`src/rtl/g_lshifter32_seq.sv`:
```
// g_lshifter32_seq: 32-bit logical left shifter that applies one barrel stage per clock.
// The lost output flags any set bit that is pushed out above bit 31.
module g_lshifter32_seq #(
   parameter int WIDTH  = 32,
   parameter int STAGES = 5
) (
   input  logic              clk,
   input  logic              rst,
   input  logic              start,
   input  logic [WIDTH-1:0]  in1,
   input  logic [STAGES-1:0] in2,
   output logic [WIDTH-1:0]  out,
   output logic              busy,
   output logic              done,
   output logic              lost
);
   typedef enum logic [1:0] {IDLE, SHIFT, DONE} state_t;
   state_t state, state_nx;
   logic [31:0] w, w_sh, w_nx;
   logic [4:0] a;
   logic [2:0] k;
   logic l, lo, l_nx, accept, k_last;
   assign accept = start && state != SHIFT;
   assign k_last = k == 3'd4;
   assign busy = state == SHIFT;
   assign done = state == DONE;
   // Stage k shifts by 2^k; lo collects the bits that stage would push out.
   always_comb begin
      w_sh = k == 3'd0 ? {w[30:0], 1'b0} :
             k == 3'd1 ? {w[29:0], 2'b0} :
             k == 3'd2 ? {w[27:0], 4'b0} :
             k == 3'd3 ? {w[23:0], 8'b0} : {w[15:0], 16'b0};
      lo = k == 3'd0 ? w[31] :
           k == 3'd1 ? |w[31:30] :
           k == 3'd2 ? |w[31:28] :
           k == 3'd3 ? |w[31:24] : |w[31:16];
      w_nx = a[k] ? w_sh : w;
      l_nx = l | (a[k] & lo);
      state_nx = state == SHIFT ? (k_last ? DONE : SHIFT) : (start ? SHIFT : IDLE);
   end
   always_ff @(posedge clk or posedge rst) begin
      if (rst) begin
         state <= IDLE;
         w <= '0;
         a <= '0;
         l <= 1'b0;
         k <= '0;
         out <= '0;
         lost <= 1'b0;
      end else begin
         state <= state_nx;
         if (accept) begin
            w <= in1;
            a <= in2;
            l <= 1'b0;
            k <= '0;
         end else if (state == SHIFT) begin
            w <= w_nx;
            l <= l_nx;
            k <= k_last ? 3'd0 : k + 3'd1;
            if (k_last) begin
               out <= w_nx;
               lost <= l_nx;
            end
         end
      end
   end
endmodule

```
`config.mk`:
```
export PLATFORM = asap7
export DESIGN_NAME = g_lshifter32_seq
export DESIGN_NICKNAME = d
export VERILOG_FILES = /design/src/rtl/g_lshifter32_seq.sv
export SDC_FILE = /design/constraint.sdc
export NUM_CORES = 1
export LEC_CHECK = 0
export ABC_AREA = 0
export BUFFER_PORTS_ARGS = -buffer_cell BUFx4_ASAP7_75t_R
export CAP_MARGIN = 5
export CORE_UTILIZATION = 40
export CORNER = WC
export CTS_CLUSTER_SIZE = 40
export DETAILED_ROUTE_END_ITERATION = 7
export HOLD_SLACK_MARGIN = 3.0
export PLACE_DENSITY = 0.75
export SYNTH_ARGS = -nofsm -noshare
export SYNTH_HDL_FRONTEND = slang
export SYNTH_SLANG_ARGS = --single-unit
export TNS_END_PERCENT = 20
```
`constraint.sdc`:
```
# times in ps, capacitances in fF
create_clock -name clk -period 475 [get_ports clk]
set_clock_uncertainty 15 [all_clocks]
set_input_delay 47.5 -clock clk [delete_from_list [all_inputs] [get_ports clk]]
set_output_delay 47.5 -clock clk [all_outputs]
set_load 2 [all_outputs]
```
==> results of run 1 <==
sequential cells by signal (all words and copies together) (netlist names):
name and flops:
out 32, w 32, a 5, k 3, state 2, l 1
lost 1
through the flow:
stage / TNS, ps / instance area, µm²
after floorplan: -27.28 / 77.71
after global placement: -270.2 / 85.21
after detailed placement: -550.3 / 85.21
after CTS: -4.403 / 90.56
after global routing: -99.51 / 92.39
final: -14.57 / 92.39
worst register-to-register path: stages, from the launching register on:
cell         delay [ps]
DFFASRHQNx1         105
BUFx3                39
AND2x4               28
OA211x2              58
AO221x2              74
BUFx6f               41
NAND2x2              36
OA211x2              52
cell usage in the layout (no fill, tap or decap), types with 17 or more instances in the layout:
cell type,count
AND2x2,23
AND3x1,34
AO21x1,69
AO221x1,23
AOI22x1,17
BUFx2,65
BUFx4,83
DFFASRHQNx1,76
INVx1,70
NAND2x1,25
OA211x2,29
OA21x2,20
OR3x1,31
TIEHIx1,76
layout make-up:
class | instances | area, µm²
Fill cell | 905 | 90.59
Multi-Input combinational cell | 341 | 36.52
Timing Repair inverter | 1 | 0.04374
Clock buffer | 13 | 1.735
Clock inverter | 2 | 0.1458
Inverter | 75 | 3.426
Tap cell | 100 | 2.916
Tie cell | 76 | 3.324
Sequential cell | 76 | 28.81
Timing Repair Buffer | 165 | 15.47
timing repair:
action                     CTS  global route
gates cloned                 3             2
hold buffers                36             7
pin swaps                    1            14
resized for setup           10            11
setup buffers                4            12
setup endpoints to repair   24            55
hold endpoints to repair    68             7
cells by family (layout without fill, tap and decap cells):
kind of cell | Yosys count | in the layout | share of synthesized area [%]
buf+inv | 141 | 256 | 12.51
other cells | 1 | 76 | 0.05894
simple gates | 144 | 145 | 17.25
compound gates | 196 | 196 | 31.36
flops | 76 | 76 | 38.82
metal layers:
layer / vias up / part of all wire (%) / GRT usage, %
M3: 566 / 51 / 20.10
M5: 0 / 4.6 / 3.549
M4: 101 / 12 / 3.011
M1: 2291 / - / -
M6: 0 / 0 / 0
M7: - / 0 / 0
M2: 3495 / 33 / 21.34
worst max-delay path by stage:
stage               endpoint  slack, ps  depth (start not counted)
floorplan            out[16]         -3                          9
global placement     out[30]        -16                          7
detailed placement   out[25]        -30                          7
CTS                    w[14]         -2                          6
global route         out[30]         -9                          7
finish               out[30]         -2                          7
where the power goes:
| group | internal, mW | leakage, nW | total [mW] | switching, mW |
|---|---|---|---|---|
| Sequential | 0.245 | 176 | 0.306 | 0.0608 |
| Clock | 0.0555 | 33.9 | 0.107 | 0.0510 |
| Combinational | 0.406 | 721 | 0.811 | 0.404 |
==> reports/metrics.yaml, run 1 <==
drive_gt1_share_pct: 39.12
wl_m4_um: 236
synth_most_common_cell: "DFFASRHQNx1"
cts_inserted_buffers: 9
fp.dieH_um: 15.62
viasPerCell: 7.601
grt_start_max_net_pins: 36
critPathArrivalTime_ps: 528
dp_slack_ps: -29.72
power_leakage_nw: 930.8
yosysWarnings: 1
port_buffers: 74
num_rows: 50
async_reset_ff_share_pct: 100.0
diodes: 0
cpPeakStageDelay_ps: 105
syn_to_final_growth_pct: 24.50
die_w_um: 15.62
wl_per_cell_um: 2.373
max_clock_freq_ghz: 2.095
hpwlAfterDp_mm: 1.397
ys_top_cells_by_count: "76 x DFFASRHQNx1, 71 x INVx1, 69 x AO21x1"
utilization_pct: 50.49
p_per_area_nw_per_um2: 13240
die-area_um2: 244.0
postSynthCellCount: 558
cts_tree: "done"
post-route-min-period_ps: 477.4
synthTopCellsByArea: "DFFASRHQNx1 39%, AO21x1 8.1%, AO221x1 4.7%, OA211x2 4.6%, BUFx2 4.3%"
hold_class: "in2async"
drv_cap: 0
first_pass_iters: 4
cp_common_cell: "OA211x2"
cp_num_buf_inv: 2
reg2reg_from: "k[2]"
vias: 6453
grt_pass1_vias: 5911
critPathCaptureType: "flip-flop"
finalPower_mw: 1.223
avgSynthCellArea_um2: 0.1330
synth-seq-cells: 76
clk_latency_ps: 95
drv_slew: 0
synth_cell_type_count: 32
yosys.area.top_type: "DFFASRHQNx1"
synth_top_area_share_pct: 38.82
ir_worst_vdd_v: 0.003882
status: "finished with violations"
coreArea_um2: 183.0
crit_family: "compound AO/OA/AOI/OAI gates"
cts_root_buffer: "BUFx4"
worstMarginPinSlew_ps: 177.7
slowest_stage: "DFFASRHQNx1"
setup_viol: 8
ys.flop_type: "DFFASRHQNx1"
wl_m3_mm: 1.023
post-place-cells: 770
routed_wl_mm: 2.015
ys_seq_area_share_pct: 38.82
worst_slack_ps: -2.382
maxSlewHeadroom_pct: 44.47
num-nets-final: 785
ctsHtreeMaxLevel: 3
cts.clk_slew.worst_paths_ps: 37
m2_length_um: 662
hold_ws_ps: 8.035
synth_area_um2: 74.21
cp_cell_sequence: "BUFx3 > AND2x4 > OA211x2 > AO221x2 > BUFx6f > NAND2x2 > OA211x2"
grt_overflow: 0
stdcell_count: 849
ff2ff_setup_slack_ps: -2
cts_sinks: 76
cts_max_path_buffers: 2
worstSetupStartpointType: "flip-flop"
rsz0062_at_grt: "true"
worstSetupPathType: "reg2reg"
drt_iter0_drc: 263
grt_pass1_wl_mm: 3.037
violations: "negative setup slack"
grt.total_usage_pct: 9.824
crit_start: "k[2]"
ant_nets: 0
path_max_fanout: 8
r2r_end: "out[30]"
timing_hold_violations_final: 0
r2r_cells: 7
required_ps: 525
io_pins: 75
initial_core_util_pct: 40.56
drc: 0
min_period_over_period_pct: 100.5
place.gp.congestion: 0.6202
(Power assumes the default switching activity.)
==> inputs of run 2 (changes only) <==
--- a/config.mk
+++ b/config.mk
@@ -14,6 +14,7 @@
 export DETAILED_ROUTE_END_ITERATION = 7
 export HOLD_SLACK_MARGIN = 3.0
 export PLACE_DENSITY = 0.75
+export SETUP_SLACK_MARGIN = 2.0
 export SYNTH_ARGS = -nofsm -noshare
 export SYNTH_HDL_FRONTEND = slang
 export SYNTH_SLANG_ARGS = --single-unit
==> run 2 against run 1 <==
Setup slack gained 1.9 ps; cell count is the same; via count is 0.28% higher; combinational power hardly changed; the flow still finishes with violations (negative setup slack); routed wire length shrank 0.20%; hold slack worse by 0.33 ps; critical path depth did not move; first-iteration DRC count rose by 3.8%; utilization unchanged; global-route usage did not move; largest power group unchanged.
==> reports/metrics.yaml, run 2 (same netlist as run 1, synthesis figures left out) <==
grt_start_max_net_pins: 36  # unchanged
drc: 0  # unchanged
power_leakage_nw: 930.8  # about the same
worstSetupStartpointType: "flip-flop"
regArea_um2: 28.81  # unchanged
slowest_stage: "DFFASRHQNx1"
viasPerCell: 7.622  # +0.28%
drt_iter0_drc: 273  # +3.8%
cts.clk_slew.worst_paths_ps: 36  # about the same
worstMarginPinSlew_ps: 178.2  # +0.4935 ps
clk_latency_ps: 95  # about the same
timing_hold_violations_final: 0  # unchanged
cts_sinks: 76  # unchanged
grt_overflow: 0  # unchanged
hpwlAfterDp_mm: 1.397  # unchanged
placed_area_um2: 85.21  # unchanged
hold_ws_ps: 7.703  # -0.3319 ps
ff2ff_setup_slack_ps: -0.4  # +2 ps
cpPeakStageDelay_ps: 104  # about the same
ant_nets: 0  # unchanged
first_pass_iters: 4  # unchanged
fin_tns_setup_ps: -0.4491  # +14.13 ps
wl_per_cell_um: 2.369  # -0.20%
drive_gt1_share_pct: 39.12  # unchanged
vias: 6471  # +0.28%
post-route-min-period_ps: 475.4  # -1.933 ps
coreArea_um2: 183.0  # unchanged
fp.dieH_um: 15.62  # unchanged
worstSetupPathType: "reg2reg"
num_rows: 50  # unchanged
routed_wl_mm: 2.011  # -0.20%
num-nets-final: 785  # unchanged
cts_max_path_buffers: 2  # unchanged
critPathCaptureType: "flip-flop"
critPathArrivalTime_ps: 528  # about the same
cts_tree: "done"
drv_cap: 0  # unchanged
setup_viol: 1  # -7
r2r_end: "out[19]"
required_ps: 527  # +2 ps
min_period_over_period_pct: 100.1  # -0.41 points
reg2reg_from: "k[2]"
status: "finished with violations"
hold_class: "in2async"
finalPower_mw: 1.223  # about the same
diodes: 0  # unchanged
port_buffers: 74  # unchanged
die_w_um: 15.62  # unchanged
utilization_pct: 50.49  # unchanged
syn_to_final_growth_pct: 24.50  # unchanged
final_cell_area_um2: 92.39  # unchanged
multi_input_area_um2: 36.52  # unchanged
initial_core_util_pct: 40.56  # unchanged
cts_inserted_buffers: 9  # unchanged
p_per_area_nw_per_um2: 13240  # about the same
grt.total_usage_pct: 9.824  # unchanged
nFillCells: 905  # unchanged
r2r_cells: 7  # unchanged
place.gp.congestion: 0.6202  # unchanged
io_pins: 75  # unchanged
layout_commonest_cell: "BUFx4"
final_cell_mix: "83 x BUFx4, 76 x DFFASRHQNx1, 76 x TIEHIx1"
cp_common_cell: "OA211x2"
worst_slack_ps: -0.4491  # +1.933 ps
cp_cell_sequence: "BUFx3 > AND2x4 > OA211x2 > AO221x2 > BUFx6f > NAND2x2 > OA211x2"
violations: "negative setup slack"
grt_pass1_vias: 5911  # unchanged
path_max_fanout: 8  # unchanged
ir_worst_vdd_v: 0.003879  # about the same
cts_root_buffer: "BUFx4"
drv_slew: 0  # unchanged
maxSlewHeadroom_pct: 44.32  # -0.15 points
max_clock_freq_ghz: 2.103  # +0.41%
crit_start: "k[2]"
ctsHtreeMaxLevel: 3  # unchanged
rsz0062_at_grt: "true"
reg_top3: "out: 32 flops, w: 32 flops, a: 5 flops"
grt_pass1_wl_mm: 3.037  # unchanged
die-area_um2: 244.0  # unchanged
-- run 2: power breakdown --
| group | total [mW] | internal (mW) | switching, mW |
|---|---|---|---|
| combinational | 0.811 | 0.406 | 0.404 |
| sequential | 0.306 | 0.245 | 0.0608 |
| clock | 0.106 | 0.0555 | 0.0509 |
-- run 2: timing repair --
item	4_1_cts	5_1_grt
setup buffers	4	12
hold endpoints to repair	68	7
gates resized for setup	10	11
endpoints found under the setup margin	25	63
gates cloned	3	2
pin swaps	1	14
hold buffers	36	7
-- run 2: layer usage --
metal	GRT usage [%]	vias to the layer above	wire length (µm)
M1	-	2291	-
M2	21.34	3455	638
M3	20.10	624	1020
M4	3.011	99	261
M5	3.549	2	91
M6	0	0	0
M7	0	-	0
-- run 2: layout make-up --
type                    instances  area share, %
clock buffers                  13          1.878
clock inverters                 2         0.1578
inverters                      75          3.708
multi-input cells             341          39.53
flip-flops and latches         76          31.18
well taps                     100          3.156
tie cells                      76          3.598
repair buffers                165          16.74
repair inverters                1        0.04734
-- run 2: worst max path at each step --
stage	end	slack (ps)	cells past startpoint
2_1_floorplan	out[16]	-3	9
3_3_place_gp	out[30]	-16	7
3_5_place_dp	out[25]	-30	7
4_1_cts	w[14]	-2	6
5_1_grt	out[30]	-9	7
6_report	out[19]	-0.4	7
-- run 2: worst max-delay path, delay by kind of cell, from the launching register on --
| kind | cells | cell delay, ps |
|---|---|---|
| compound gates | 3 | 184 |
| flops | 1 | 104 |
| buf+inv | 2 | 80 |
| simple gates | 2 | 62 |
-- run 2: metrics by stage --
step           setup slack, ps  cells
2_1_floorplan           -3.125    633
3_3_place_gp            -15.75    770
3_5_place_dp            -29.72    770
4_1_cts                 -1.771    828
5_1_grt                 -8.765    849
6_report               -0.4491    849
==> inputs of run 3 (changes only) <==
--- a/config.mk
+++ b/config.mk
@@ -8,12 +8,12 @@
 export ABC_AREA = 0
 export BUFFER_PORTS_ARGS = -buffer_cell BUFx4_ASAP7_75t_R
 export CAP_MARGIN = 5
-export CORE_UTILIZATION = 40
+export CORE_UTILIZATION = 53
 export CORNER = WC
 export CTS_CLUSTER_SIZE = 40
 export DETAILED_ROUTE_END_ITERATION = 7
 export HOLD_SLACK_MARGIN = 3.0
-export PLACE_DENSITY = 0.75
+export PLACE_DENSITY = 0.9
 export SETUP_SLACK_MARGIN = 2.0
 export SYNTH_ARGS = -nofsm -noshare
 export SYNTH_HDL_FRONTEND = slang
==> run 3 against run 2 <==
The flow now finishes without violations; total power is 2.0% lower; combinational power is 2% lower; first-iteration DRC count is 25% lower; cell count is 1.8% lower; design area is 1.2% lower; non-clock buffer count is 1 lower; register-to-register slack better by 5 ps; critical path type unchanged; critical endpoint is now w[10]; largest cell class unchanged; largest power group unchanged.
==> reports/metrics.yaml, run 3 (same netlist as run 1, synthesis figures left out) <==
status: "complete, no violations"
grt_overflow: 0  # unchanged
ctsHtreeMaxLevel: 3  # unchanged
finalPower_mw: 1.199  # -2.0%
dp_slack_ps: 4.154  # +33.87 ps
fin_tns_setup_ps: 0  # +0.4491 ps
diodes: 0  # unchanged
place.gp.congestion: 0.6513  # +5.0%
num-nets-final: 783  # -0.25%
io_pins: 75  # unchanged
critPathArrivalTime_ps: 522  # -5 ps
final_cell_area_um2: 91.33  # -1.2%
cts_tree: "done"
rsz0062_at_grt: "true"
die-area_um2: 191.4  # -22%
m2_length_um: 550  # -14%
cts.clk_slew.worst_paths_ps: 39  # +3 ps
top_layer: "M6"
reg_top3: "out: 32 flops, w: 32 flops, a: 5 flops"
final_cell_mix: "83 x BUFx4, 76 x DFFASRHQNx1, 76 x TIEHIx1"
power_leakage_nw: 915.2  # -1.7%
wl_m3_um: 979  # -4.0%
clk_latency_ps: 96  # about the same
drt_iter0_drc: 205  # -25%
cts_root_buffer: "BUFx4"
wl_per_cell_um: 2.237  # -5.5%
maxSlewHeadroom_pct: 55.21  # +11 points
num_rows: 43  # -14%
vias: 6389  # -1.3%
power_switching_mw: 0.5108  # -0.97%
hpwlAfterDp_mm: 1.324  # -5.3%
swShare_pct: 42.61  # +0.45 points
p_comb_share_pct: 66.5  # +0.2 points
routed_wl_mm: 1.866  # -7.2%
drv_cap: 0  # unchanged
ir_worst_vdd_v: 0.004482  # +16%
viasPerCell: 7.661  # +0.51%
post-place-cells: 766  # -0.52%
utilization_pct: 66.82  # +16 points
setup_viol: 0  # -1
initial_core_util_pct: 54.30  # +14 points
p_per_area_nw_per_um2: 13120  # -0.87%
clkPwrFrac_pct: 8.2  # -0.5 points
worst_slack_ps: 4.219  # +4.668 ps
ant_nets: 0  # unchanged
worstSetupStartpointType: "flip-flop"
intPower_mw: 0.6869  # -2.8%
grt.total_usage_pct: 11.54  # +1.7 points
nFillCells: 634  # -30%
min_period_over_period_pct: 99.11  # -0.98 points
cts_sinks: 76  # unchanged
hold_class: "in2reg"
layout_commonest_cell: "BUFx4"
port_buffers: 74  # unchanged
max_clock_freq_ghz: 2.124  # +0.99%
drv_slew: 0  # unchanged
post-route-min-period_ps: 470.8  # -4.668 ps
grt_pass1_vias: 5662  # -4.2%
coreArea_um2: 136.7  # -25%
cts_inserted_buffers: 9  # unchanged
pwr-share-seq_pct: 25.3  # +0.3 points
path_max_fanout: 22  # +14
fp.dieH_um: 13.83  # -11%
hold_ws_ps: 7.532  # -0.1708 ps
wl_m4_um: 270  # +3.4%
die_w_um: 13.83  # -11%
placed_area_um2: 85.48  # +0.33%
timing_hold_violations_final: 0  # unchanged
syn_to_final_growth_pct: 23.07
grt_pass1_wl_mm: 2.850  # -6.2%
critPathCaptureType: "flip-flop"
grt_start_max_net_pins: 48  # +33%
required_ps: 526  # about the same
drive_gt1_share_pct: 38.90  # -0.22 points
drc: 0  # unchanged
cts_max_path_buffers: 2  # unchanged
worstSetupPathType: "reg2reg"
worstMarginPinSlew_ps: 143.3  # -34.85 ps
first_pass_iters: 4  # unchanged
stdcell_count: 834  # -1.8%
## run 3: worst paths after layout
path                       startpoint       to  slack [ps]  cells after the start
setup / recovery                 k[2]    w[10]           4                      6
hold / removal                  start     w[0]           8                      2
setup reg to reg                 k[2]    w[10]           4                      6
hold reg to reg                     l        l          71                      1
max in group asynchronous         rst    w[25]         284                      5
min in group asynchronous         rst  out[14]          28                      4
## run 3: power by group through the flow
| stage | clock, mW | sequential [mW] | combinational, mW |
|---|---|---|---|
| 2_1_floorplan | 0 | 0.292 | 0.677 |
| 3_3_place_gp | 0 | 0.306 | 0.750 |
| 3_5_place_dp | 0 | 0.307 | 0.762 |
| 4_1_cts | 0.0970 | 0.303 | 0.770 |
| 5_1_grt | 0.103 | 0.306 | 0.824 |
| 6_report | 0.0980 | 0.304 | 0.797 |
## run 3: repair_timing
item | in CTS | in global routing
setup endpoints to repair | 21 | 62
setup buffers | 1 | 2
hold buffers | 33 | 14
endpoints found under the hold margin | 57 | 14
gates resized for setup | 2 | 12
cloned | 0 | 2
pin swaps | 0 | 3
## run 3: worst max-delay path: stages, from the launching register on
cell	delay [ps]
DFFASRHQNx1	112
BUFx3	46
INVx4	13
AND3x2	46
AO221x1	56
AND2x2	83
AO222x2	65
## run 3: layer usage
| metal | track usage, % | vias up |
|---|---|---|
| M6 | 0 | 0 |
| M3 | 24.62 | 647 |
| M7 | 0 | - |
| M4 | 2.453 | 82 |
| M2 | 25.90 | 3370 |
| M1 | - | 2288 |
| M5 | 3.119 | 2 |
## run 3: area by class of cell
class                   count  area [µm²]  area share, %
tie cells                  76       3.324          3.640
inverters                  75       3.426          3.752
multi-input cells         341       36.29          39.73
flip-flops and latches     76       28.81          31.55
clock buffers              11       1.298          1.421
repair buffers            164       15.27          16.71
well taps                  86       2.508          2.746
clock inverters             5      0.4082         0.4470
